### config.mk
export PLATFORM = asap7
export DESIGN_NAME = rr_arb8_dec
export DESIGN_NICKNAME = d
export VERILOG_FILES = /design/src/rtl/rr_arb8_pkg.sv /design/src/rtl/rr_arb8_dec_dec3to8_en.sv /design/src/rtl/rr_arb8_dec.sv
export SDC_FILE = /design/constraint.sdc
export NUM_CORES = 1
export LEC_CHECK = 0
export BUFFER_PORTS_ARGS = -buffer_cell BUFx4_ASAP7_75t_R
export CAP_MARGIN = 20
export CORE_AREA = 1 1 7.9 8.1
export CORNER = WC
export DETAILED_ROUTE_END_ITERATION = 12
export DIE_AREA = 0 0 8.9 9.1
export GPL_TIMING_DRIVEN = 0
export PLACE_DENSITY = 0.78
export REMOVE_ABC_BUFFERS = 1
export SETUP_SLACK_MARGIN = 5.0
export SLEW_MARGIN = 20
export SYNTH_ARGS = -nofsm -noshare
export SYNTH_HDL_FRONTEND = slang
export SYNTH_SLANG_ARGS = --single-unit
export TNS_END_PERCENT = 10
### constraint.sdc
# times in ps, capacitances in fF
create_clock -name clk -period 833 [get_ports clk]
set_clock_uncertainty 15 [all_clocks]
set_input_delay 83.3 -clock clk [delete_from_list [all_inputs] [get_ports clk]]
set_output_delay 83.3 -clock clk [all_outputs]
set_load 1 [all_outputs]
### src/rtl/rr_arb8_pkg.sv
// Shared types and helpers for the 8-way round-robin arbiter.
// Holds the arbiter state encoding and the rotating-priority winner search.
package rr_arb8_pkg;

   localparam int N_REQ = 8;
   localparam int IDX_W = 3;

   typedef enum logic [1:0] {
      IDLE  = 2'b00,
      GRANT = 2'b01,
      GAP   = 2'b10
   } arb_state_t;

   // First set request bit scanning upward from ptr, wrapping 7 -> 0.
   function automatic logic [IDX_W-1:0] rr_pick(
      input logic [N_REQ-1:0] req,
      input logic [IDX_W-1:0] ptr
   );
      logic [IDX_W-1:0] idx;
      logic [IDX_W-1:0] win;
      logic             found;
      win   = '0;
      found = 1'b0;
      for (int i = 0; i < N_REQ; i++) begin
         idx = ptr + IDX_W'(i);
         if (!found && req[idx]) begin
            win   = idx;
            found = 1'b1;
         end
      end
      return win;
   endfunction

endpackage

### src/rtl/rr_arb8_dec_dec3to8_en.sv
// Combinational 3-to-8 decoder with enable, built from two 2-to-4 halves.
// Bit 2 of sel picks which half is enabled; the output is all-zero when en=0.
module dec3to8_en (
   input  logic [2:0] sel,
   input  logic       en,
   output logic [7:0] y
);

   logic [1:0] half_en;

   assign half_en = {en & sel[2], en & ~sel[2]};

   generate
      for (genvar gi = 0; gi < 2; gi++) begin : g_half
         assign y[gi*4 +: 4] = half_en[gi] ? (4'b0001 << sel[1:0]) : 4'b0000;
      end
   endgenerate

endmodule

### src/rtl/rr_arb8_dec.sv
// Round-robin arbiter for 8 requesters with a hold-time limit per owner.
// The owner index is registered and expanded to a one-hot grant bus by dec3to8_en.
module rr_arb8_dec
   import rr_arb8_pkg::*;
#(
   parameter  int MAX_HOLD = 16,
   localparam int HOLD_W   = $clog2(MAX_HOLD)
) (
   input  logic             clk,
   input  logic             rst_n,
   input  logic [N_REQ-1:0] req,
   input  logic             done,
   output logic [N_REQ-1:0] gnt,
   output logic [IDX_W-1:0] gnt_idx,
   output logic             gnt_vld,
   output logic             expire
);

   arb_state_t        state_reg,    state_next;
   logic [IDX_W-1:0]  ptr_reg,      ptr_next;
   logic [HOLD_W-1:0] hold_cnt_reg, hold_cnt_next;
   logic [IDX_W-1:0]  gnt_idx_reg,  gnt_idx_next;
   logic              gnt_vld_reg,  gnt_vld_next;
   logic              expire_reg,   expire_next;

   logic owner_req;
   logic timeout;
   logic release_now;

   assign owner_req   = req[gnt_idx_reg];
   assign timeout     = (hold_cnt_reg == HOLD_W'(MAX_HOLD - 1));
   assign release_now = done | ~owner_req | timeout;

   always_ff @(posedge clk or negedge rst_n) begin
      if (!rst_n) begin
         state_reg    <= IDLE;
         ptr_reg      <= '0;
         hold_cnt_reg <= '0;
         gnt_idx_reg  <= '0;
         gnt_vld_reg  <= 1'b0;
         expire_reg   <= 1'b0;
      end else begin
         state_reg    <= state_next;
         ptr_reg      <= ptr_next;
         hold_cnt_reg <= hold_cnt_next;
         gnt_idx_reg  <= gnt_idx_next;
         gnt_vld_reg  <= gnt_vld_next;
         expire_reg   <= expire_next;
      end
   end

   always_comb begin
      state_next    = state_reg;
      ptr_next      = ptr_reg;
      hold_cnt_next = hold_cnt_reg;
      gnt_idx_next  = gnt_idx_reg;
      gnt_vld_next  = gnt_vld_reg;
      expire_next   = 1'b0;

      case (state_reg)
         IDLE: begin
            if (|req) begin
               state_next    = GRANT;
               gnt_idx_next  = rr_pick(req, ptr_reg);
               gnt_vld_next  = 1'b1;
               hold_cnt_next = '0;
            end
         end

         GRANT: begin
            hold_cnt_next = hold_cnt_reg + HOLD_W'(1);
            if (release_now) begin
               state_next    = GAP;
               gnt_vld_next  = 1'b0;
               hold_cnt_next = '0;
               ptr_next      = gnt_idx_reg + IDX_W'(1);
               // An explicit finish or a dropped request takes precedence over timeout.
               expire_next   = timeout & ~done & owner_req;
            end
         end

         GAP: begin
            state_next = IDLE;
         end

         default: begin
            state_next   = IDLE;
            gnt_vld_next = 1'b0;
         end
      endcase
   end

   assign gnt_idx = gnt_idx_reg;
   assign gnt_vld = gnt_vld_reg;
   assign expire  = expire_reg;

   dec3to8_en u_dec (
      .sel (gnt_idx_reg),
      .en  (gnt_vld_reg),
      .y   (gnt)
   );

endmodule

### asap7_excerpts/config.mk
# Some lines of asap7/config.mk
# A value set with ?= is a default, which the design's own settings replace.
export DONT_USE_CELLS          = *x1p*_ASAP7* *xp*_ASAP7*
export DONT_USE_CELLS          += SDF* ICG*
export IO_PLACER_H             ?= M4
export IO_PLACER_V             ?= M5
export MIN_ROUTING_LAYER       ?= M2
export MIN_CLK_ROUTING_LAYER   ?= M4
export MAX_ROUTING_LAYER       ?= M7
### asap7_excerpts/tech.lef
# Some lines of asap7/lef/asap7_tech_1x_201209.lef
LAYER M1
  TYPE ROUTING ;
  DIRECTION VERTICAL ;
  PITCH 0.036 ;
  WIDTH 0.018 ;
END M1
LAYER M2
  TYPE ROUTING ;
  DIRECTION HORIZONTAL ;
  WIDTH 0.018 ;
  PITCH 0.045 0.036 ;
END M2
LAYER M3
  TYPE ROUTING ;
  DIRECTION VERTICAL ;
  PITCH 0.036 ;
  WIDTH 0.018 ;
END M3
LAYER M4
  TYPE ROUTING ;
  DIRECTION HORIZONTAL ;
  PITCH 0.048 ;
  WIDTH 0.024 ;
END M4
LAYER M5
  TYPE ROUTING ;
  DIRECTION VERTICAL ;
  PITCH 0.048 ;
  WIDTH 0.024 ;
END M5
LAYER M6
  TYPE ROUTING ;
  DIRECTION HORIZONTAL ;
  PITCH 0.064 ;
  WIDTH 0.032 ;
END M6
LAYER M7
  TYPE ROUTING ;
  DIRECTION VERTICAL ;
  PITCH 0.064 ;
  WIDTH 0.032 ;
  TYPE ROUTING ;
  DIRECTION VERTICAL ;
END M7
# Some lines of asap7/lef/asap7sc7p5t_28_R_1x_220121a.lef
SITE asap7sc7p5t
  CLASS CORE ;
  SIZE 0.054 BY 0.270 ;
END asap7sc7p5t
### asap7_excerpts/setRC.tcl
# Some lines of asap7/setRC.tcl
# Resistance in kohm and capacitance in fF, per um of wire. Final timing uses extracted values instead.
set_layer_rc -layer M2 -resistance 4.62311E-02 -capacitance 1.84542E-01
set_layer_rc -layer M3 -resistance 3.63251E-02 -capacitance 1.53955E-01
set_layer_rc -layer M4 -resistance 2.03083E-02 -capacitance 1.89434E-01
set_layer_rc -layer M5 -resistance 1.93005E-02 -capacitance 1.71593E-01
set_layer_rc -layer M6 -resistance 1.18619E-02 -capacitance 1.76146E-01
set_layer_rc -layer M7 -resistance 1.25311E-02 -capacitance 1.47030E-01
set_wire_rc -signal -resistance 3.23151E-02 -capacitance 1.73323E-01
set_wire_rc -clock -resistance 5.13971E-02 -capacitance 1.44549E-01
### asap7_excerpts/cells.lib
/* Excerpt of the cell library that the flow read, with its values unchanged. Cells: for some kinds
   of gate, the type with the most total area after synthesis. Some cells of the worst setup path
   after synthesis are included. Some of that path's arcs have their delay table, with only the
   index points near the path's slews and loads. All files have the units and conditions of the
   first. Other cells, attributes and tables are omitted. */
/* asap7/lib/NLDM/asap7sc7p5t_AO_RVT_SS_nldm_211120.lib.gz */
library (asap7sc7p5t_AO_RVT_SS_nldm_211120) {
  delay_model : table_lookup;
  capacitive_load_unit (1,ff);
  leakage_power_unit : "1pW";
  time_unit : "1ps";
  voltage_unit : "1V";
  nom_temperature : 100;
  nom_voltage : 0.63;
  operating_conditions (PVT_0P63V_100C) {
    process : 1;
    temperature : 100;
    voltage : 0.63;
  }
  lu_table_template (delay_template_7x7_x1) {
    variable_1 : input_net_transition;
    variable_2 : total_output_net_capacitance;
  }
  cell (AO21x1_ASAP7_75t_R) {
    area : 0.08748;
    pin (Y) {
      direction : output;
      function : "(A1 * A2) + (B)";
      timing () {
        related_pin : "A2";
        timing_sense : positive_unate;
        timing_type : combinational;
        cell_rise (delay_template_7x7_x1) {
          index_1 ("20, 40, 80");
          index_2 ("0.72, 1.44");
          values ( \
            "29.2245, 34.4322", \
            "34.8006, 40.0565", \
            "42.3147, 47.6701" \
          );
        }
      }
    }
    pin (A1) {
      direction : input;
      capacitance : 0.514506;
    }
    pin (A2) {
      direction : input;
      capacitance : 0.528252;
    }
    pin (B) {
      direction : input;
      capacitance : 0.529141;
    }
  }
}
/* asap7/lib/NLDM/asap7sc7p5t_INVBUF_RVT_SS_nldm_220122.lib.gz */
library (asap7sc7p5t_INVBUF_RVT_SS_nldm_211120) {
  lu_table_template (delay_template_7x7_x1) {
    variable_1 : input_net_transition;
    variable_2 : total_output_net_capacitance;
  }
  cell (BUFx3_ASAP7_75t_R) {
    area : 0.08748;
    pin (Y) {
      direction : output;
      function : "A";
      timing () {
        related_pin : "A";
        timing_sense : positive_unate;
        timing_type : combinational;
        cell_rise (delay_template_7x7_x1) {
          index_1 ("20, 40");
          index_2 ("2.88, 5.76");
          values ( \
            "30.8771, 37.5719", \
            "37.6256, 44.2903" \
          );
        }
      }
    }
    pin (A) {
      direction : input;
      capacitance : 0.587707;
    }
  }
  cell (INVx1_ASAP7_75t_R) {
    area : 0.04374;
    pin (Y) {
      direction : output;
      function : "!A";
      timing () {
        related_pin : "A";
        timing_sense : negative_unate;
        timing_type : combinational;
        cell_rise (delay_template_7x7_x1) {
          index_1 ("40, 80");
          index_2 ("0.72, 1.44, 2.88");
          values ( \
            "20.1677, 26.8262, 36.9058", \
            "26.7299, 36.0015, 49.924" \
          );
        }
      }
    }
    pin (A) {
      direction : input;
      capacitance : 0.578766;
    }
  }
}
/* asap7/lib/NLDM/asap7sc7p5t_OA_RVT_SS_nldm_211120.lib.gz */
library (asap7sc7p5t_OA_RVT_SS_nldm_211120) {
  lu_table_template (delay_template_7x7_x1) {
    variable_1 : input_net_transition;
    variable_2 : total_output_net_capacitance;
  }
  cell (OA211x2_ASAP7_75t_R) {
    area : 0.11664;
    leakage_power () {
      value : 2244.72;
    }
    pin (Y) {
      direction : output;
      function : "(A1 * B * C) + (A2 * B * C)";
    }
    pin (A1) {
      direction : input;
      capacitance : 0.452518;
    }
    pin (A2) {
      direction : input;
      capacitance : 0.481403;
    }
    pin (B) {
      direction : input;
      capacitance : 0.364942;
    }
    pin (C) {
      direction : input;
      capacitance : 0.375156;
    }
  }
  cell (OA31x2_ASAP7_75t_R) {
    area : 0.2187;
    pin (Y) {
      direction : output;
      function : "(A1 * B1) + (A2 * B1) + (A3 * B1)";
      timing () {
        related_pin : "A3";
        timing_sense : positive_unate;
        timing_type : combinational;
        cell_rise (delay_template_7x7_x1) {
          index_1 ("20, 40, 80");
          index_2 ("1.44, 2.88, 5.76");
          values ( \
            "40.6946, 46.8246, 57.309", \
            "47.346, 53.4093, 63.8644", \
            "58.6115, 64.9018, 75.5056" \
          );
        }
      }
    }
    pin (A1) {
      direction : input;
      capacitance : 0.82115;
    }
    pin (A2) {
      direction : input;
      capacitance : 0.825409;
    }
    pin (A3) {
      direction : input;
      capacitance : 1.00409;
    }
    pin (B1) {
      direction : input;
      capacitance : 0.466158;
    }
  }
}
/* asap7/lib/NLDM/asap7sc7p5t_SEQ_RVT_SS_nldm_220123.lib */
library (asap7sc7p5t_SEQ_RVT_SS_nldm_220123) {
  lu_table_template (delay_template_7x7) {
    variable_1 : input_net_transition;
    variable_2 : total_output_net_capacitance;
  }
  cell (DFFASRHQNx1_ASAP7_75t_R) {
    area : 0.37908;
    leakage_power () {
      value : 4004.39;
    }
    pin (QN) {
      direction : output;
      function : "IQN";
      timing () {
        related_pin : "CLK";
        timing_sense : non_unate;
        timing_type : rising_edge;
        cell_fall (delay_template_7x7) {
          index_1 ("5, 10");
          index_2 ("2.88, 5.76");
          values ( \
            "103.894, 124.444", \
            "105.75, 126.286" \
          );
        }
      }
    }
    pin (CLK) {
      direction : input;
      capacitance : 0.433982;
    }
    pin (D) {
      direction : input;
      capacitance : 0.527811;
    }
    pin (RESETN) {
      direction : input;
      capacitance : 0.704025;
    }
    pin (SETN) {
      direction : input;
      capacitance : 1.02641;
    }
    ff (IQN,IQNN) {
      clear : "!SETN";
      clocked_on : "CLK";
      next_state : "!D";
      preset : "!RESETN";
    }
  }
}
/* asap7/lib/NLDM/asap7sc7p5t_SIMPLE_RVT_SS_nldm_211120.lib.gz */
library (asap7sc7p5t_SIMPLE_RVT_SS_nldm_211120) {
  lu_table_template (delay_template_7x7_x1) {
    variable_1 : input_net_transition;
    variable_2 : total_output_net_capacitance;
  }
  cell (AND2x2_ASAP7_75t_R) {
    area : 0.08748;
    leakage_power () {
      value : 2258.46;
    }
    pin (Y) {
      direction : output;
      function : "(A * B)";
    }
    pin (A) {
      direction : input;
      capacitance : 0.447496;
    }
    pin (B) {
      direction : input;
      capacitance : 0.490388;
    }
  }
  cell (AND4x1_ASAP7_75t_R) {
    area : 0.10206;
    pin (Y) {
      direction : output;
      function : "(A * B * C * D)";
      timing () {
        related_pin : "B";
        timing_sense : positive_unate;
        timing_type : combinational;
        cell_rise (delay_template_7x7_x1) {
          index_1 ("10, 20");
          index_2 ("0.72, 1.44, 2.88");
          values ( \
            "42.3584, 48.8892, 59.8913", \
            "44.5637, 51.158, 62.1317" \
          );
        }
      }
    }
    pin (A) {
      direction : input;
      capacitance : 0.553061;
    }
    pin (B) {
      direction : input;
      capacitance : 0.510941;
    }
    pin (C) {
      direction : input;
      capacitance : 0.507309;
    }
    pin (D) {
      direction : input;
      capacitance : 0.526481;
    }
  }
  cell (NAND2x1_ASAP7_75t_R) {
    area : 0.08748;
    leakage_power () {
      value : 1019.9;
    }
    pin (Y) {
      direction : output;
      function : "(!A) + (!B)";
    }
    pin (A) {
      direction : input;
      capacitance : 0.924899;
    }
    pin (B) {
      direction : input;
      capacitance : 0.924444;
    }
  }
  cell (OR3x1_ASAP7_75t_R) {
    area : 0.08748;
    leakage_power () {
      value : 1201.74;
    }
    pin (Y) {
      direction : output;
      function : "(A) + (B) + (C)";
      timing () {
        related_pin : "C";
        timing_sense : positive_unate;
        timing_type : combinational;
        cell_rise (delay_template_7x7_x1) {
          index_1 ("20, 40, 80");
          index_2 ("0.72, 1.44, 2.88");
          values ( \
            "25.8415, 30.7887, 40.28", \
            "31.9927, 36.9696, 46.4907", \
            "40.4234, 45.4454, 54.9813" \
          );
        }
      }
    }
    pin (A) {
      direction : input;
      capacitance : 0.549179;
    }
    pin (B) {
      direction : input;
      capacitance : 0.510903;
    }
    pin (C) {
      direction : input;
      capacitance : 0.511424;
    }
  }
}
Use of the excerpt's cells after synthesis
instances and area
  library cell      count  area of all instances (µm²)
  DFFASRHQNx1       14     5.307
  OA211x2           26     3.033
  NAND2x1           19     1.662
  OR3x1             19     1.662
  AND2x2            15     1.312
  INVx1             22     0.962
  AO21x1            9      0.787
  BUFx3             5      0.437
  AND4x1            4      0.408
  OA31x2            1      0.219
  other types (28)  84     10.060
  total             218    25.850

Slew, load and delay along the worst setup path after synthesis
No wires, ideal clock.

launch
  path type = register to register
  launch clock arrival = 0.0 ps

arcs
  library cell  timing arc  edge in and out  input transition (ps)  fanout  load (fF)  cell delay (ps)
  DFFASRHQNx1   CLK->QN     rise->fall       0.0                    7       3.57       106.9
  INVx1         A->Y        fall->rise       66.5                   3       1.34       31.7
  BUFx3         A->Y        rise->rise       37.8                   10      4.58       40.8
  OA211x2       C->Y        rise->rise       28.4                   4       3.07       51.8
  OR3x1         C->Y        rise->rise       33.8                   2       1.00       32.0
  AND4x1        B->Y        rise->rise       20.0                   1       0.59       43.3
  BUFx3         A->Y        rise->rise       21.8                   10      5.63       37.9
  AND5x1        A->Y        rise->rise       32.8                   2       1.03       59.9
  AO21x1        A2->Y       rise->rise       29.8                   1       1.00       34.0
  OA31x2        A3->Y       rise->rise       21.5                   1       0.53       37.3

at the end point
  arrival = 475.8 ps
  required time = 783.4 ps
  setup slack = 307.6 ps

==> out/metrics.csv <==
stage,metric,value,unit
critical_path,crit_slowest_cell,DFFASRHQNx1,
floorplanning,die-area,81.0,sq um
yosys,synthArstFlopShare,1.00,
sta,tightest_slew,194,ps
routing,remaining_drc_errors,0,
critical_path,cp-start-kind,flip-flop,
grt,grt_max_degree,17,
yosys,synth_most_common_cell,OA211x2,
placement,place_inst,298,
critical_path,path_common_cell,BUFx4f,
cts,cts.sinks,14,
critical_path,crit_chain,BUFx6f -> BUFx4f -> BUFx4f -> BUFx4f -> NAND2x1 -> OA211x2 -> OR3x1 -> AND4x1 -> AND5x1 -> AO21x1 -> OA31x2,
min_path,hold_path.class,primary input to async pin,
pwr,leakagePower,309,nW
yosys,synthCells,218,
routing,m3WireLength,281,microns
run,maxCapViolations,0,
sta,final.period_utilization,0.851,
sta,slew_headroom,0.392,
routing,route.m4.wl,35,microns
critical_path,critPathMaxStageDelay,122,ps
cts,cts_resized,0,
sta,finalHoldViolCount,0,
routing,ant_nets,0,
placement,dp_hpwl,423,microns
grt,grt.overflow.total,0,
routing,wl_m2,182,microns
yosys,synth_largest_area_cell,DFFASRHQNx1,
cts,clockBufferDepth,2,
critical_path,r2r_cells,11,
routing,drt-total-wl,518,microns
cells_and_area,syn2layout_area_growth,14.6,%
pwr,pwr-share-seq,0.168,
critical_path,r2r-start,ptr_reg[1],
yosys,synth_area_per_cell,0.119,sq um
grt,grtUsagem2,0.160,
cells_and_area,largest_register_ffs,4,
cts,cts_setup_buffers,0,
routing,dr.pass1.iters,4,
critical_path,critical_path_buf_inv_count,4,
pwr,power_frac_comb,0.799,
grt,use_m3,0.194,
sta,grt_setup_unrepaired,false,
cts,clock_latency,61,ps
floorplanning,io_pins,24,
critical_path,rr_endpoint,gnt_idx[1],
yosys,synth_area,25.9,sq um
routing,viasPerCell,7.03,
routing,drt_iter0_drc,16,
critical_path,crit_type,flip-flop to flip-flop,
cells_and_area,drive_gt1_frac,0.390,
sta,fmax,1410,MHz
yosys,ys_types,38,
critical_path,arrival,725,ps
floorplanning,core_area,48.1,sq um
grt,grt_pass1_wl,844,microns
cts,cts_hold_buf,0,
grt,busiest_layer,M3,
pwr,peakVddDrop,1360,uV
pwr,intPower,0.119,mW
cells_and_area,fin_nets,262,
yosys,yosys_warnings,1,
yosys,synth-main-ff-cell,DFFASRHQNx1,
pwr,pwr-share-clk,0.033,
yosys,netlist_top_cells_count,"OA211x2 (26), INVx1 (22), NAND2x1 (19), OR3x1 (19), AND2x2 (15)",
pwr,p_per_area,7580,nW/um^2
cts,cts_tree,built,
placement,gp_congestion,0.534,
cts,cts_buffers,3,
critical_path,cpLargestDelayFamily,simple AND/OR/NAND/NOR gates,
floorplanning,start_util,0.537,
sta,period_minus_slack,708,ps
placement,numPortBuffers,23,
status,outcome,completed,
sta,setup_tns,0,ps
pwr,power.switching,0.105,mW
floorplanning,rows,26,
critical_path,cp-end-kind,flip-flop,
floorplanning,fp.dieH,9.10,microns
routing,avgRoutedWirePerCell,1.72,microns
cts,htreeDepth,1,
routing,vias,2116,
grt,grtUsagem4,0.00925,
pwr,switching_share,0.469,
floorplanning,die_w,8.90,microns
grt,grt_pass1_vias,1914,
sta,setup_viol,0,
cells_and_area,fin_cells,301,
critical_path,required,849,ps
cts,cts_root_buf,BUFx2,
critical_path,r2r_slack,125,ps
yosys,ys_top_cells_by_area,"DFFASRHQNx1 (21%), OA211x2 (12%), NAND2x1 (6.4%)",
cells_and_area,final_core_utilization,0.615,
cells_and_area,diodes,0,
sta,maxSlewViolCount,0,
yosys,ys_seq_elements,14,
cts,clkTransAtPathRegs,36,ps
yosys,synth.top_cell.area_share,0.205,
yosys,ys_seq_area_frac,0.205,
critical_path,critPathMaxFanout,11,
grt,gr-usage-all-layers,0.0826,
[placed cells by master (no fill, tap or decap)]
master and count:
NAND3x1 2, AO31x2 1, AOI211x1 2, BUFx6f 1
OA21x2 7, BUFx4 23, AOI22x1 1, AND5x1 4
INVx3 1, OR2x2 2, AND2x2 15, XNOR2x2 8
AOI221x1 1, AO22x1 2, OR4x1 2, OA211x2 26
TIEHIx1 14, AND4x1 4, OAI21x1 5, INVx1 22
OR5x1 3, NAND2x1 19, INVx2 2, AOI21x1 2
AO211x2 1, OA31x2 1, AND4x2 1, OR3x2 1
NOR2x1 9, DFFASRHQNx1 14, AND3x1 12, XOR2x2 1
AO32x1 1, OR3x1 19, BUFx2 3, BUFx4f 3
NOR3x1 5, AO21x1 9
[power by group through the flow]
stage          clock network (mW)  logic (mW)  registers, mW
6_report                  0.00730       0.179         0.0377
5_1_grt                   0.00781       0.187         0.0387
4_1_cts                   0.00736       0.179         0.0376
3_5_place_dp                    0       0.179         0.0378
3_3_place_gp                    0       0.170         0.0427
2_1_floorplan                   0       0.148         0.0391
[layout make-up]
cell class	instances	area, sq um
sequential	14	5.31
timing repair buffer	27	2.84
fill	280	18.5
multi-input combinational	166	18.0
clock buffer	3	0.219
inverter	25	1.15
tap	52	1.52
tie	14	0.612
[cell families (layout without fill, tap and decap cells)]
kind of cell    Yosys count  after routing  share of synthesized area
simple gates             98             98                      0.364
compound gates           59             59                      0.275
buf+inv                  37             55                     0.0976
flops                    14             14                      0.205
xor+xnor                  9              9                     0.0558
other cells               1             14                    0.00169
[routing by layer]
layer / share of wire / vias to the layer above
M1: - / 835
M2: 0.35 / 1149
M3: 0.54 / 115
M4: 0.068 / 17
M5: 0.037 / 0
M6: 0 / 0
M7: 0 / -
[metrics by stage]
step | worst slack [ps] | hold WS [ps] | total power, mW | area (sq um)
after global placement | 66.8 | 78.8 | 0.212 | 28.9
after global routing | 108 | 6.24 | 0.234 | 29.6
after detailed placement | 141 | 79.2 | 0.216 | 29.4
after floorplan | 126 | 40.1 | 0.187 | 25.0
final | 125 | 7.13 | 0.224 | 29.6
after CTS | 133 | 7.91 | 0.224 | 29.6
[how the worst max path moves through the flow]
| stage | to | slack (ps) | from | cells after the start |
|---|---|---|---|---|
| floorplan | gnt_idx[1] | 126 | ptr_reg[1] | 7 |
| global placement | gnt_idx[1] | 67 | ptr_reg[1] | 7 |
| detailed placement | gnt_idx[1] | 141 | ptr_reg[1] | 11 |
| CTS | gnt_idx[1] | 133 | ptr_reg[1] | 11 |
| global route | gnt_idx[1] | 108 | ptr_reg[1] | 11 |
| finish | gnt_idx[1] | 125 | ptr_reg[1] | 11 |
Power figures use the tool's default switching activity.
